[src/rtl/dsound_dma_sched.sv]
//-----------------------------------------------------------------------------
// dsound_dma_sched
//
// Refill scheduler for the two direct-sound FIFOs (channel A and B). Each
// channel raises a refill request. The scheduler picks one channel, presents
// a burst request to the DMA engine, and counts the words written into that
// channel's FIFO until the burst is complete.
//
// Parameters
//   BURST_WORDS     32-bit words per refill burst (1..8)
//   TIMEOUT_CYCLES  watchdog limit in clock cycles (watchdog builds only)
//
// Optional feature
//   DSOUND_SCHED_TIMEOUT_EN  when defined, a watchdog aborts a burst that
//                            stalls for TIMEOUT_CYCLES clock cycles. When
//                            undefined, timeout_err is tied low and the
//                            scheduler waits indefinitely.
//
// Ports
//   clock        system clock, all state on the rising edge
//   reset_n      asynchronous active-low reset
//   req_a/req_b  refill requests (single-cycle pulse or level)
//   clr_a/clr_b  FIFO clear (sequencer reset) for each channel
//   dma_gnt      DMA engine accepts the current dma_req
//   word_done    DMA wrote one word into the FIFO selected by dma_ch
//   dma_req      registered burst request to the DMA engine
//   dma_ch       target channel (0 = A, 1 = B), stable while dma_req or busy
//   busy         high while a burst is requested or in flight
//   timeout_err  one-cycle pulse when the watchdog aborts a burst
//-----------------------------------------------------------------------------
`timescale 1ns/1ps

module dsound_dma_sched #(
    parameter int BURST_WORDS    = 4,
    parameter int TIMEOUT_CYCLES = 1024
) (
    input  logic clock,
    input  logic reset_n,
    input  logic req_a,
    input  logic req_b,
    input  logic clr_a,
    input  logic clr_b,
    input  logic dma_gnt,
    input  logic word_done,
    output logic dma_req,
    output logic dma_ch,
    output logic busy,
    output logic timeout_err
);

    if (BURST_WORDS < 1 || BURST_WORDS > 8 || TIMEOUT_CYCLES < 1) begin : g_param_check
        $error("dsound_dma_sched: BURST_WORDS must be 1..8 and TIMEOUT_CYCLES >= 1");
    end

    typedef enum logic [1:0] {
        S_IDLE = 2'd0,
        S_REQ  = 2'd1,
        S_XFER = 2'd2
    } state_t;

    localparam logic [2:0] LAST_WORD = 3'(BURST_WORDS - 1);

    state_t     state_q,   state_d;
    logic [1:0] pend_q,    pend_d;     // bit 0 = channel A, bit 1 = channel B
    logic       rr_q,      rr_d;       // channel favoured when both are pending
    logic       dma_ch_q,  dma_ch_d;
    logic [2:0] cnt_q,     cnt_d;      // words written in the current burst
    logic       dma_req_q, dma_req_d;
    logic       busy_q,    busy_d;

    logic [1:0] req_v;
    logic [1:0] clr_v;
    logic [1:0] elig_v;
    logic [1:0] active_v;
    logic [1:0] retire_v;
    logic       retire;
    logic       abort;
    logic       clr_sel;
    logic       wd_expired;

    assign req_v   = {req_b, req_a};
    assign clr_v   = {clr_b, clr_a};
    assign clr_sel = clr_v[dma_ch_q];

    // A clear in the same cycle wins over a pending flag, so a channel being
    // cleared is never selected.
    assign elig_v   = pend_q & ~clr_v;
    assign active_v = (state_q != S_IDLE) ? (dma_ch_q ? 2'b10 : 2'b01) : 2'b00;
    assign retire_v = retire ? (dma_ch_q ? 2'b10 : 2'b01) : 2'b00;

    // NOTE: every signal written in always_comb gets a default first, so no
    // latch can be inferred on a path that forgets to assign it.
    always_comb begin
        state_d  = state_q;
        dma_ch_d = dma_ch_q;
        rr_d     = rr_q;
        cnt_d    = cnt_q;
        retire   = 1'b0;
        abort    = 1'b0;

        unique case (state_q)
            S_IDLE: begin
                cnt_d = '0;
                if (elig_v != 2'b00) begin
                    state_d  = S_REQ;
                    // Both pending: take the favoured one; otherwise the only one.
                    dma_ch_d = (elig_v == 2'b11) ? rr_q : elig_v[1];
                end
            end

            S_REQ: begin
                // A clear of the selected channel beats a grant in the same cycle.
                if (clr_sel) begin
                    state_d = S_IDLE;
                end else if (dma_gnt) begin
                    state_d = S_XFER;
                    cnt_d   = '0;
                end else if (wd_expired) begin
                    abort = 1'b1;
                end
            end

            S_XFER: begin
                // A clear here does not stop the burst: the DMA engine owns the
                // bus until the last word lands.
                if (word_done) begin
                    if (cnt_q == LAST_WORD) begin
                        state_d = S_IDLE;
                        cnt_d   = '0;
                        retire  = 1'b1;
                        rr_d    = ~dma_ch_q;
                    end else begin
                        cnt_d = cnt_q + 3'd1;
                    end
                end else if (wd_expired) begin
                    abort = 1'b1;
                end
            end

            default: state_d = S_IDLE;
        endcase

        if (abort) begin
            state_d = S_IDLE;
            cnt_d   = '0;
            retire  = 1'b1;
            rr_d    = ~dma_ch_q;
        end
    end

    // The favoured channel becomes the one not served last, which flips the
    // pointer whenever the favoured channel itself was served.
    always_comb begin
        // A request for the channel already in flight is dropped; the other
        // channel's request queues as a pending flag.
        pend_d    = (pend_q | (req_v & ~active_v)) & ~retire_v & ~clr_v;
        dma_req_d = (state_d == S_REQ);
        busy_d    = (state_d != S_IDLE);
    end

    // NOTE: sequential state is updated with non-blocking assignments only, so
    // every flop samples the values present before the clock edge.
    always_ff @(posedge clock or negedge reset_n) begin
        if (!reset_n) begin
            state_q   <= S_IDLE;
            pend_q    <= 2'b00;
            rr_q      <= 1'b0;
            dma_ch_q  <= 1'b0;
            cnt_q     <= '0;
            dma_req_q <= 1'b0;
            busy_q    <= 1'b0;
        end else begin
            state_q   <= state_d;
            pend_q    <= pend_d;
            rr_q      <= rr_d;
            dma_ch_q  <= dma_ch_d;
            cnt_q     <= cnt_d;
            dma_req_q <= dma_req_d;
            busy_q    <= busy_d;
        end
    end

    assign dma_req = dma_req_q;
    assign dma_ch  = dma_ch_q;
    assign busy    = busy_q;

`ifdef DSOUND_SCHED_TIMEOUT_EN
    localparam int              WD_W    = $clog2(TIMEOUT_CYCLES) + 1;
    localparam logic [WD_W-1:0] WD_LAST = WD_W'(TIMEOUT_CYCLES - 1);

    logic [WD_W-1:0] wd_q, wd_d;
    logic            timeout_err_q;

    // wd_q counts cycles already spent without progress; the cycle in which it
    // reads TIMEOUT_CYCLES-1 is the last one allowed.
    assign wd_expired = (wd_q == WD_LAST);

    always_comb begin
        wd_d = '0;
        if (state_q != S_IDLE && state_d == state_q &&
            !(state_q == S_XFER && word_done)) begin
            wd_d = wd_q + WD_W'(1);
        end
    end

    always_ff @(posedge clock or negedge reset_n) begin
        if (!reset_n) begin
            wd_q          <= '0;
            timeout_err_q <= 1'b0;
        end else begin
            wd_q          <= wd_d;
            timeout_err_q <= abort;
        end
    end

    assign timeout_err = timeout_err_q;
`else
    assign wd_expired  = 1'b0;
    assign timeout_err = 1'b0;
`endif

endmodule

[config.mk]
export PLATFORM = ihp-sg13g2
export DESIGN_NAME = dsound_dma_sched
export DESIGN_NICKNAME = d
export VERILOG_FILES = /design/src/rtl/dsound_dma_sched.sv
export SDC_FILE = /design/constraint.sdc
export NUM_CORES = 1
export LEC_CHECK = 0
export BUFFER_PORTS_ARGS = -buffer_cell sg13g2_buf_1
export CAP_MARGIN = 0
export CORE_AREA = 18 18 81 84
export DETAILED_ROUTE_END_ITERATION = 8
export DIE_AREA = 0 0 99 102
export PLACE_DENSITY = 0.54
export SLEW_MARGIN = 20
export SYNTH_ARGS = -nofsm -noshare
export SYNTH_HDL_FRONTEND = slang
export SYNTH_SLANG_ARGS = --single-unit
[constraint.sdc]
create_clock -name clock -period 0.8 [get_ports clock]
set_input_delay 0.12 -clock clock [delete_from_list [all_inputs] [get_ports clock]]
set_output_delay 0.12 -clock clock [all_outputs]
set_load 0.01 [all_outputs]
==> flow_summary.yaml, run 1 <==
clocking:
  cts-root-buf: "buf_2"
  cts_tree: "done"
  clock_latency_ps: 160
  numClockSinks: 10
  cts_buffers: 3
  htreeDepth: 1
  clk_pin_slew_ps: 60
  clockBufferDepth: 2
  cts_hold_buf: 0
final_layout:
  multi_input_area_sq_um: 425
  nFillCells: 280
  stdcell_count: 86
  n_antenna_cell: 0
  nets: 95
  drive_gt1_frac: 0.198
  area_growth_syn_to_layout_pct: 24.7
  seq_area_sq_um: 495
critical_path:
  crit_cells: 4
  path_cells: "mux2_1 -> nand3b_1 -> buf_1 -> nand3_1"
  crit_path_end_kind: "register"
  cp_top_family: "simple AND/OR/NAND/NOR gates"
  critPathMaxFanout: 3
  max_stage_delay_ps: 200
  crit_type: "register to register"
  critPathRequiredTime_ps: 850
  endpoint: "busy"
  cpMaxStageDelayCell: "dfrbpq_2"
  setup.worst_path.start: "dma_ch"
  reg2reg_to: "busy"
  ff2ff_setup_slack_ps: -5
  crit_buf_inv: 1
  start_kind: "register"
  timing.rr.start: "dma_ch"
  worst_ep_arrival_time_ps: 850
  r2r_cells: 4
logic_synthesis:
  synth_top_cells_by_count: "10 x dfrbpq_1, 9 x o21ai_1, 5 x a21oi_1, 5 x nand2_1, 5 x nor2_1"
  syn_inst: 61
  synth_area_leaders: "dfrbpq_1 52%, o21ai_1 8.6%, a21oi_1 4.8%"
  ys_ff_latch: 10
  synth_area_per_cell_sq_um: 15.5
  post-synth-top-area-cell: "dfrbpq_1"
  synthesis.area_sq_um: 947
  synth_top_cell_area_share: 0.517
  synth_nets: 69
  ys.flop_type: "dfrbpq_1"
  synth_cell_types: 21
  yosysMostFrequentCell: "dfrbpq_1"
  seq_area_frac_synth: 0.517
  yosysWarnings: 1
power:
  power_density_nw_per_um2: 1380
  p_leak_nw: 180
  netSwitchingFraction: 0.262
  cellInternalPower_mw: 1.20
  power_mw: 1.63
  peakVddDrop_mv: 10.3
  combPwrFrac: 0.320
  clkPwrFrac: 0.122
  pwr-share-seq: 0.559
  power.switching_uw: 426
floorplan:
  tap-cell-count: 0
  num_rows: 17
  dieHeight_um: 102
  die_area_sq_um: 10100
  start_util: 0.236
  fp.dieW_um: 99
  core_sq_um: 4010
  pin_count: 12
timing:
  fmax_mhz: 1240
  finalMaxSlewViolations: 0
  skew_ps: 1.08
  finalSetupViolations: 1
  drv_fanout: 0
  rsz0062_at_grt: "yes"
  relSlewSlack: 0.926
  finalSetupTns_ps: -4.76
  holdWs_ps: 135
  hold_viol: 0
  setup_ws_ps: -4.76
  min_period_over_period: 1.01
  post-route-min-period_ps: 805
  worst_slew_pin_slew_ps: 186
outcome:
  violations: "setup timing"
  outcome: "finished, violations left"
placement:
  gp_congestion: 0.471
  port_buffers: 10
  placed_cells: 78
  place_ws_ps: -49.8
  dp_hpwl_mm: 1.45
global_routing:
  antenna_found_initial: 0
  grt_use_total: 0.0295
  grt_pass1_wl_mm: 3.12
  grt_overflow_total: 0
  grt_pass1_vias: 506
  grt_max_degree: 9
routing:
  routedWlPerCell_um: 21.9
  finalWirelength_mm: 1.89
  firstDrtPassIters: 4
  num_vias: 505
  vias_per_cell: 5.87
  initialDrtViolationCount: 63
  detail-route-antenna-nets: 0
  drcViolationCount: 0
worst_hold_path:
  min_from: "clr_a"
  min_path_cells: 2
  hp-class: "primary input to register"
run:
  max_cap_viol_count: 0
## worst min path at each step
stage,slack [ps],to
after floorplan,180,pend_q[0]
after global placement,260,cnt_q[2]
after detailed placement,260,cnt_q[2]
after CTS,130,pend_q[0]
after global routing,130,pend_q[0]
final,130,pend_q[0]
## layout by cell type, fill, tap and decap left out, drive strengths merged
cell type,Yosys,final
nand4,1,1
nand3b,1,1
a21oi,5,5
o21ai,9,9
a21o,2,2
inv,5,5
buf,1,26
nor4,1,1
tielo,1,1
dfrbpq,10,10
nor2b,5,5
a221oi,1,1
nor2,5,5
nand2b,2,2
mux2,1,1
nand3,1,1
nor3,4,4
and2,1,1
nand2,5,5
## routing by layer
metal   track usage  vias to the layer above  wire [um]
Metal3       0.0416                        9        758
Metal2       0.0804                      231       1090
Metal4            0                        0         42
Metal1            -                      265          -
Metal5            0                        -          0
## cell type report
class / instances / share of cell area
inverter: 5 / 0.0261
sequential: 10 / 0.419
tie: 1 / 0.00614
multi-input combinational: 44 / 0.359
timing repair buffer: 22 / 0.160
clock buffer: 4 / 0.0292
## power groups by stage
stage / Combinational (mW) / Clock, mW / Sequential, mW
after floorplan: 0.231 / 0 / 0.952
after global placement: 0.446 / 0 / 0.909
after detailed placement: 0.449 / 0 / 0.911
after CTS: 0.458 / 0.205 / 0.904
after global routing: 0.580 / 0.228 / 0.916
final: 0.520 / 0.198 / 0.909
## kinds of logic after synthesis
family | Yosys count | share of synthesized area
DFF | 10 | 0.517
and+or+nand+nor | 26 | 0.241
other | 1 | 0.00766
buffers and inverters | 6 | 0.0383
AOI/OAI and AO/OA | 17 | 0.176
muxes | 1 | 0.0192
## per-stage QoR
stage	utilization	instance area (sq um)
2_1_floorplan	-	949
3_3_place_gp	0.270	1080
3_5_place_dp	0.270	1080
4_1_cts	0.282	1130
5_1_grt	0.295	1180
6_report	0.295	1180
## registers in the layout, summed over array words and instances (netlist names)
register and count:
busy 1, cnt_q 3, dma_ch 1, dma_req 1
pend_q 2, rr_q 1, state_q 1
## what timing repair did
item | CTS | global route
setup buffers | 1 | 3
gates cloned | 0 | 0
resized for setup | 3 | 6
pin swaps | 1 | 6
setup endpoints to repair | 5 | 11
Note: power is estimated with default switching activity, not from simulation.
==> inputs of run 2 (changes only) <==
- ABC_AREA: unset -> 1
- PLACE_DENSITY: 0.54 -> 0.57
==> flow_summary.yaml, run 2 <==
final_layout:
  drive_gt1_frac: 0.290
  nFillCells: 279
  seq_area_sq_um: 495
  nets: 103
  final_common_cell: "buf_1"
  n_antenna_cell: 0
  fin_util: 0.298
  top_register: "cnt_q"
  reg_top3: "cnt_q: 3 flops, pend_q: 2 flops"
  stdcell_count: 93
  area_growth_syn_to_layout_pct: 16.2
  multi_input_area_sq_um: 446
  largest_reg_flops: 3
  final_cell_mix: "13 x buf_1, 12 x nand2_2, 12 x inv_1"
routing:
  firstDrtPassIters: 4
  vias_per_cell: 5.13
  finalWirelength_mm: 1.76
  num_vias: 477
  detail-route-antenna-nets: 0
  routedWlPerCell_um: 18.9
  drcViolationCount: 0
  initialDrtViolationCount: 9
placement:
  placed_cells: 88
  dp_hpwl_mm: 1.47
  place_ws_ps: 23.9
  gp_congestion: 0.451
  port_buffers: 10
logic_synthesis:
  yosysWarnings: 1
  synthesis.area_sq_um: 1030
  synth_cell_types: 14
  synth_top_cell_area_share: 0.476
  synth_top_cells_by_count: "16 x nand2_1, 12 x inv_1, 10 x dfrbpq_1"
  syn_inst: 77
  synth_area_leaders: "dfrbpq_1 48%, nand2_1 11%, nand2_2 7.4%"
  ys_ff_latch: 10
  synth_area_per_cell_sq_um: 13.4
  synth_nets: 85
  yosysMostFrequentCell: "nand2_1"
  ys.flop_type: "dfrbpq_1"
  seq_area_frac_synth: 0.476
  post-synth-top-area-cell: "dfrbpq_1"
floorplan:
  num_rows: 17
  start_util: 0.257
  tap-cell-count: 0
  pin_count: 12
  dieHeight_um: 102
  core_sq_um: 4010
  fp.dieW_um: 99
  die_area_sq_um: 10100
timing:
  rsz0062_at_grt: "yes"
  finalMaxSlewViolations: 0
  post-route-min-period_ps: 757
  setup_ws_ps: 42.7
  fmax_mhz: 1320
  min_period_over_period: 0.947
  finalSetupTns_ps: 0
  hold_viol: 0
  skew_ps: 0.956
  finalSetupViolations: 0
  relSlewSlack: 0.943
  worst_slew_pin_slew_ps: 143
  drv_fanout: 0
critical_path:
  crit_type: "register to register"
  critPathMaxFanout: 4
  critPathRequiredTime_ps: 850
  worst_ep_arrival_time_ps: 810
  crit_path_end_kind: "register"
  start_kind: "register"
global_routing:
  grt_pass1_wl_mm: 2.89
  grt_pass1_vias: 482
  grt_overflow_total: 0
  antenna_found_initial: 0
  grt_use_total: 0.0266
  grt_max_degree: 7
clocking:
  cts-root-buf: "buf_2"
  clockBufferDepth: 2
  cts_tree: "done"
  cts_buffers: 3
  htreeDepth: 1
  clk_pin_slew_ps: 60
  clock_latency_ps: 160
  numClockSinks: 10
run:
  max_cap_viol_count: 0
power:
  p_leak_nw: 180
  peakVddDrop_mv: 2.73
  power_density_nw_per_um2: 1400
outcome:
  outcome: "completed"
worst_hold_path:
  hp-class: "primary input to register"
==> run 2: power breakdown <==
part           total, mW  internal, mW  switching (mW)
Clock              0.177        0.0746           0.103
Combinational      0.510         0.194           0.316
Sequential         0.984         0.892          0.0922
==> run 2: worst max-delay path, cell delays in order, from the launching register on <==
cell      delay [ps]
dfrbpq_1         240
nand2_2          100
inv_2             50
nand2_2           50
nor2_1            60
nand3_1          110
nand2_2           50
==> run 2: kinds of logic after synthesis <==
| group | after synthesis | share of synthesized area |
|---|---|---|
| and+or+nand+nor | 39 | 0.323 |
| buffers and inverters | 17 | 0.106 |
| AOI/OAI and AO/OA | 10 | 0.0882 |
| DFF | 10 | 0.476 |
| other | 1 | 0.00705 |
==> run 2: timing repair <==
item / in CTS / in global routing
endpoints found under the setup margin: 0 / 8
hold buffers: 0 / 0
gates resized for setup: 0 / 9
setup buffers: 0 / 2
==> run 2: metal layers <==
metal	up-vias	wire length, um	track usage
Metal5	-	0	0
Metal3	2	748	0.0401
Metal4	0	3	0
Metal2	203	1010	0.0691
Metal1	272	-	-
==> run 2: through the flow <==
stage / hold WS [ps] / power (mW) / area (sq um)
after floorplan: 217 / 1.31 / 1030
after global placement: 276 / 1.45 / 1120
after detailed placement: 279 / 1.46 / 1120
after CTS: 146 / 1.63 / 1150
after global routing: 161 / 1.79 / 1200
final: 149 / 1.67 / 1200
==> run 2: path summary, 6_finish.rpt <==
kind                       startpoint        end  slack (ps)  cells past startpoint
max in group asynchronous     reset_n       busy         460                      2
min in group asynchronous     reset_n   cnt_q[0]         230                      1
hold / removal                  req_a  pend_q[0]         150                      3
setup reg to reg           state_q[1]   cnt_q[2]          40                      6
setup / recovery           state_q[1]   cnt_q[2]          40                      6
hold reg to reg             pend_q[0]  pend_q[0]         300                      2
==> run 2: final cells by class <==
class | instances | share of cell area
inverters | 16 | 0.0850
multi-input cells | 49 | 0.373
repair buffers | 14 | 0.0986
flip-flops and latches | 10 | 0.414
tie cells | 1 | 0.00607
clock buffers | 3 | 0.0228
==> inputs of run 3 (changes only) <==
- PLACE_DENSITY: 0.57 -> 0.55
- clock period: 0.8 -> 0.87 ns (I/O delays scaled with it)
==> flow_summary.yaml, run 3 (synthesis gave the netlist of run 2 again) <==
floorplan:
  fp.dieW_um: 99
  die_area_sq_um: 10100
  dieHeight_um: 102
  num_rows: 17
  core_sq_um: 4010
  start_util: 0.257
  tap-cell-count: 0
  pin_count: 12
placement:
  gp_congestion: 0.436
  port_buffers: 10
  place_area_sq_um: 1100
  dp_hpwl_mm: 1.37
final_layout:
  drive_gt1_frac: 0.200
  top_register: "cnt_q"
  seq_area_sq_um: 490
  multi_input_area_sq_um: 423
  largest_reg_flops: 3
  area_growth_syn_to_layout_pct: 9.88
  n_antenna_cell: 0
  nets: 100
  final_common_cell: "nand2_1"
  reg_top3: "cnt_q: 3 flops, pend_q: 2 flops"
  final_area_sq_um: 1130
  final_cell_mix: "16 x nand2_1, 12 x inv_1, 10 x dfrbpq_1, 10 x buf_1, 9 x nor2_1"
  nFillCells: 286
  fin_util: 0.282
routing:
  drcViolationCount: 0
  vias_per_cell: 5.09
  finalWirelength_mm: 1.56
  num_vias: 458
  initialDrtViolationCount: 23
  routedWlPerCell_um: 17.3
  firstDrtPassIters: 3
  detail-route-antenna-nets: 0
worst_hold_path:
  hp-class: "primary input to register"
clocking:
  cts_hold_buf: 0
  cts_resized: 0
  clockBufferDepth: 2
  clk_pin_slew_ps: 50
  cts_buffers: 3
  numClockSinks: 10
  htreeDepth: 1
  cts-root-buf: "buf_2"
  cts_tree: "done"
  clock_latency_ps: 160
  postCtsSetupRepairBufs: 0
critical_path:
  crit_type: "register to register"
  critPathMaxFanout: 5
  crit_path_end_kind: "register"
  worst_ep_arrival_time_ps: 840
  critPathRequiredTime_ps: 910
  ff2ff_setup_slack_ps: 70
  start_kind: "register"
global_routing:
  grt_max_degree: 8
  grt_pass1_vias: 467
  grt_use_total: 0.0248
  grt_overflow_total: 0
  antenna_found_initial: 0
  grt_pass1_wl_mm: 2.69
run:
  max_cap_viol_count: 0
timing:
  drv_fanout: 0
  holdWs_ps: 164
  skew_ps: 3.21
  finalMaxSlewViolations: 0
  post-route-min-period_ps: 795
  fmax_mhz: 1260
  hold_viol: 0
  worst_slew_pin_slew_ps: 131
  rsz0062_at_grt: "no"
  relSlewSlack: 0.948
  finalSetupTns_ps: 0
  min_period_over_period: 0.914
  finalSetupViolations: 0
power:
  p_leak_nw: 182
  peakVddDrop_mv: 4.61
  power_density_nw_per_um2: 1290
  power_mw: 1.46
outcome:
  outcome: "completed"
## run 3: power breakdown
group	internal [mW]	switching, mW	total [mW]
combinational	0.154	0.264	0.418
sequential	0.810	0.0793	0.889
clock	0.0684	0.0872	0.156
total	1.03	0.430	1.46
## run 3: cell type report
cell class                 count  area share
clock buffer                   3      0.0241
inverter                      16      0.0899
multi-input combinational     49       0.374
sequential                    10       0.433
tie                            1     0.00642
timing repair buffer          11      0.0722
## run 3: critical path, stage by stage, from the launching register on
cell and delay, ps:
dfrbpq_1 240, inv_4 40, nand2_2 80, inv_2 50, nand2_2 50, nor2_1 70
nand3_1 100, nand2_1 50
## run 3: through the flow
stage,instances,worst slack (ps)
CTS,90,69.1
detailed placement,87,96.5
global route,90,2.44
finish,90,75.0
global placement,87,104
floorplan,77,154
## run 3: metal layers
layer / vias up / routed length, um / share of wire / GRT usage
Metal5: - / 0 / 0 / 0
Metal4: 0 / 0 / 0 / 0
Metal3: 0 / 647 / 0.42 / 0.0357
Metal2: 194 / 910 / 0.58 / 0.0668
Metal1: 264 / - / - / -
## run 3: path summary, 6_finish.rpt
check / end / startpoint / depth (start not counted)
setup / recovery: cnt_q[1] / dma_req / 7
hold / removal: pend_q[0] / req_a / 3
setup reg to reg: cnt_q[1] / dma_req / 7
hold reg to reg: pend_q[0] / pend_q[0] / 2
max in group asynchronous: rr_q / reset_n / 2
min in group asynchronous: cnt_q[2] / reset_n / 1
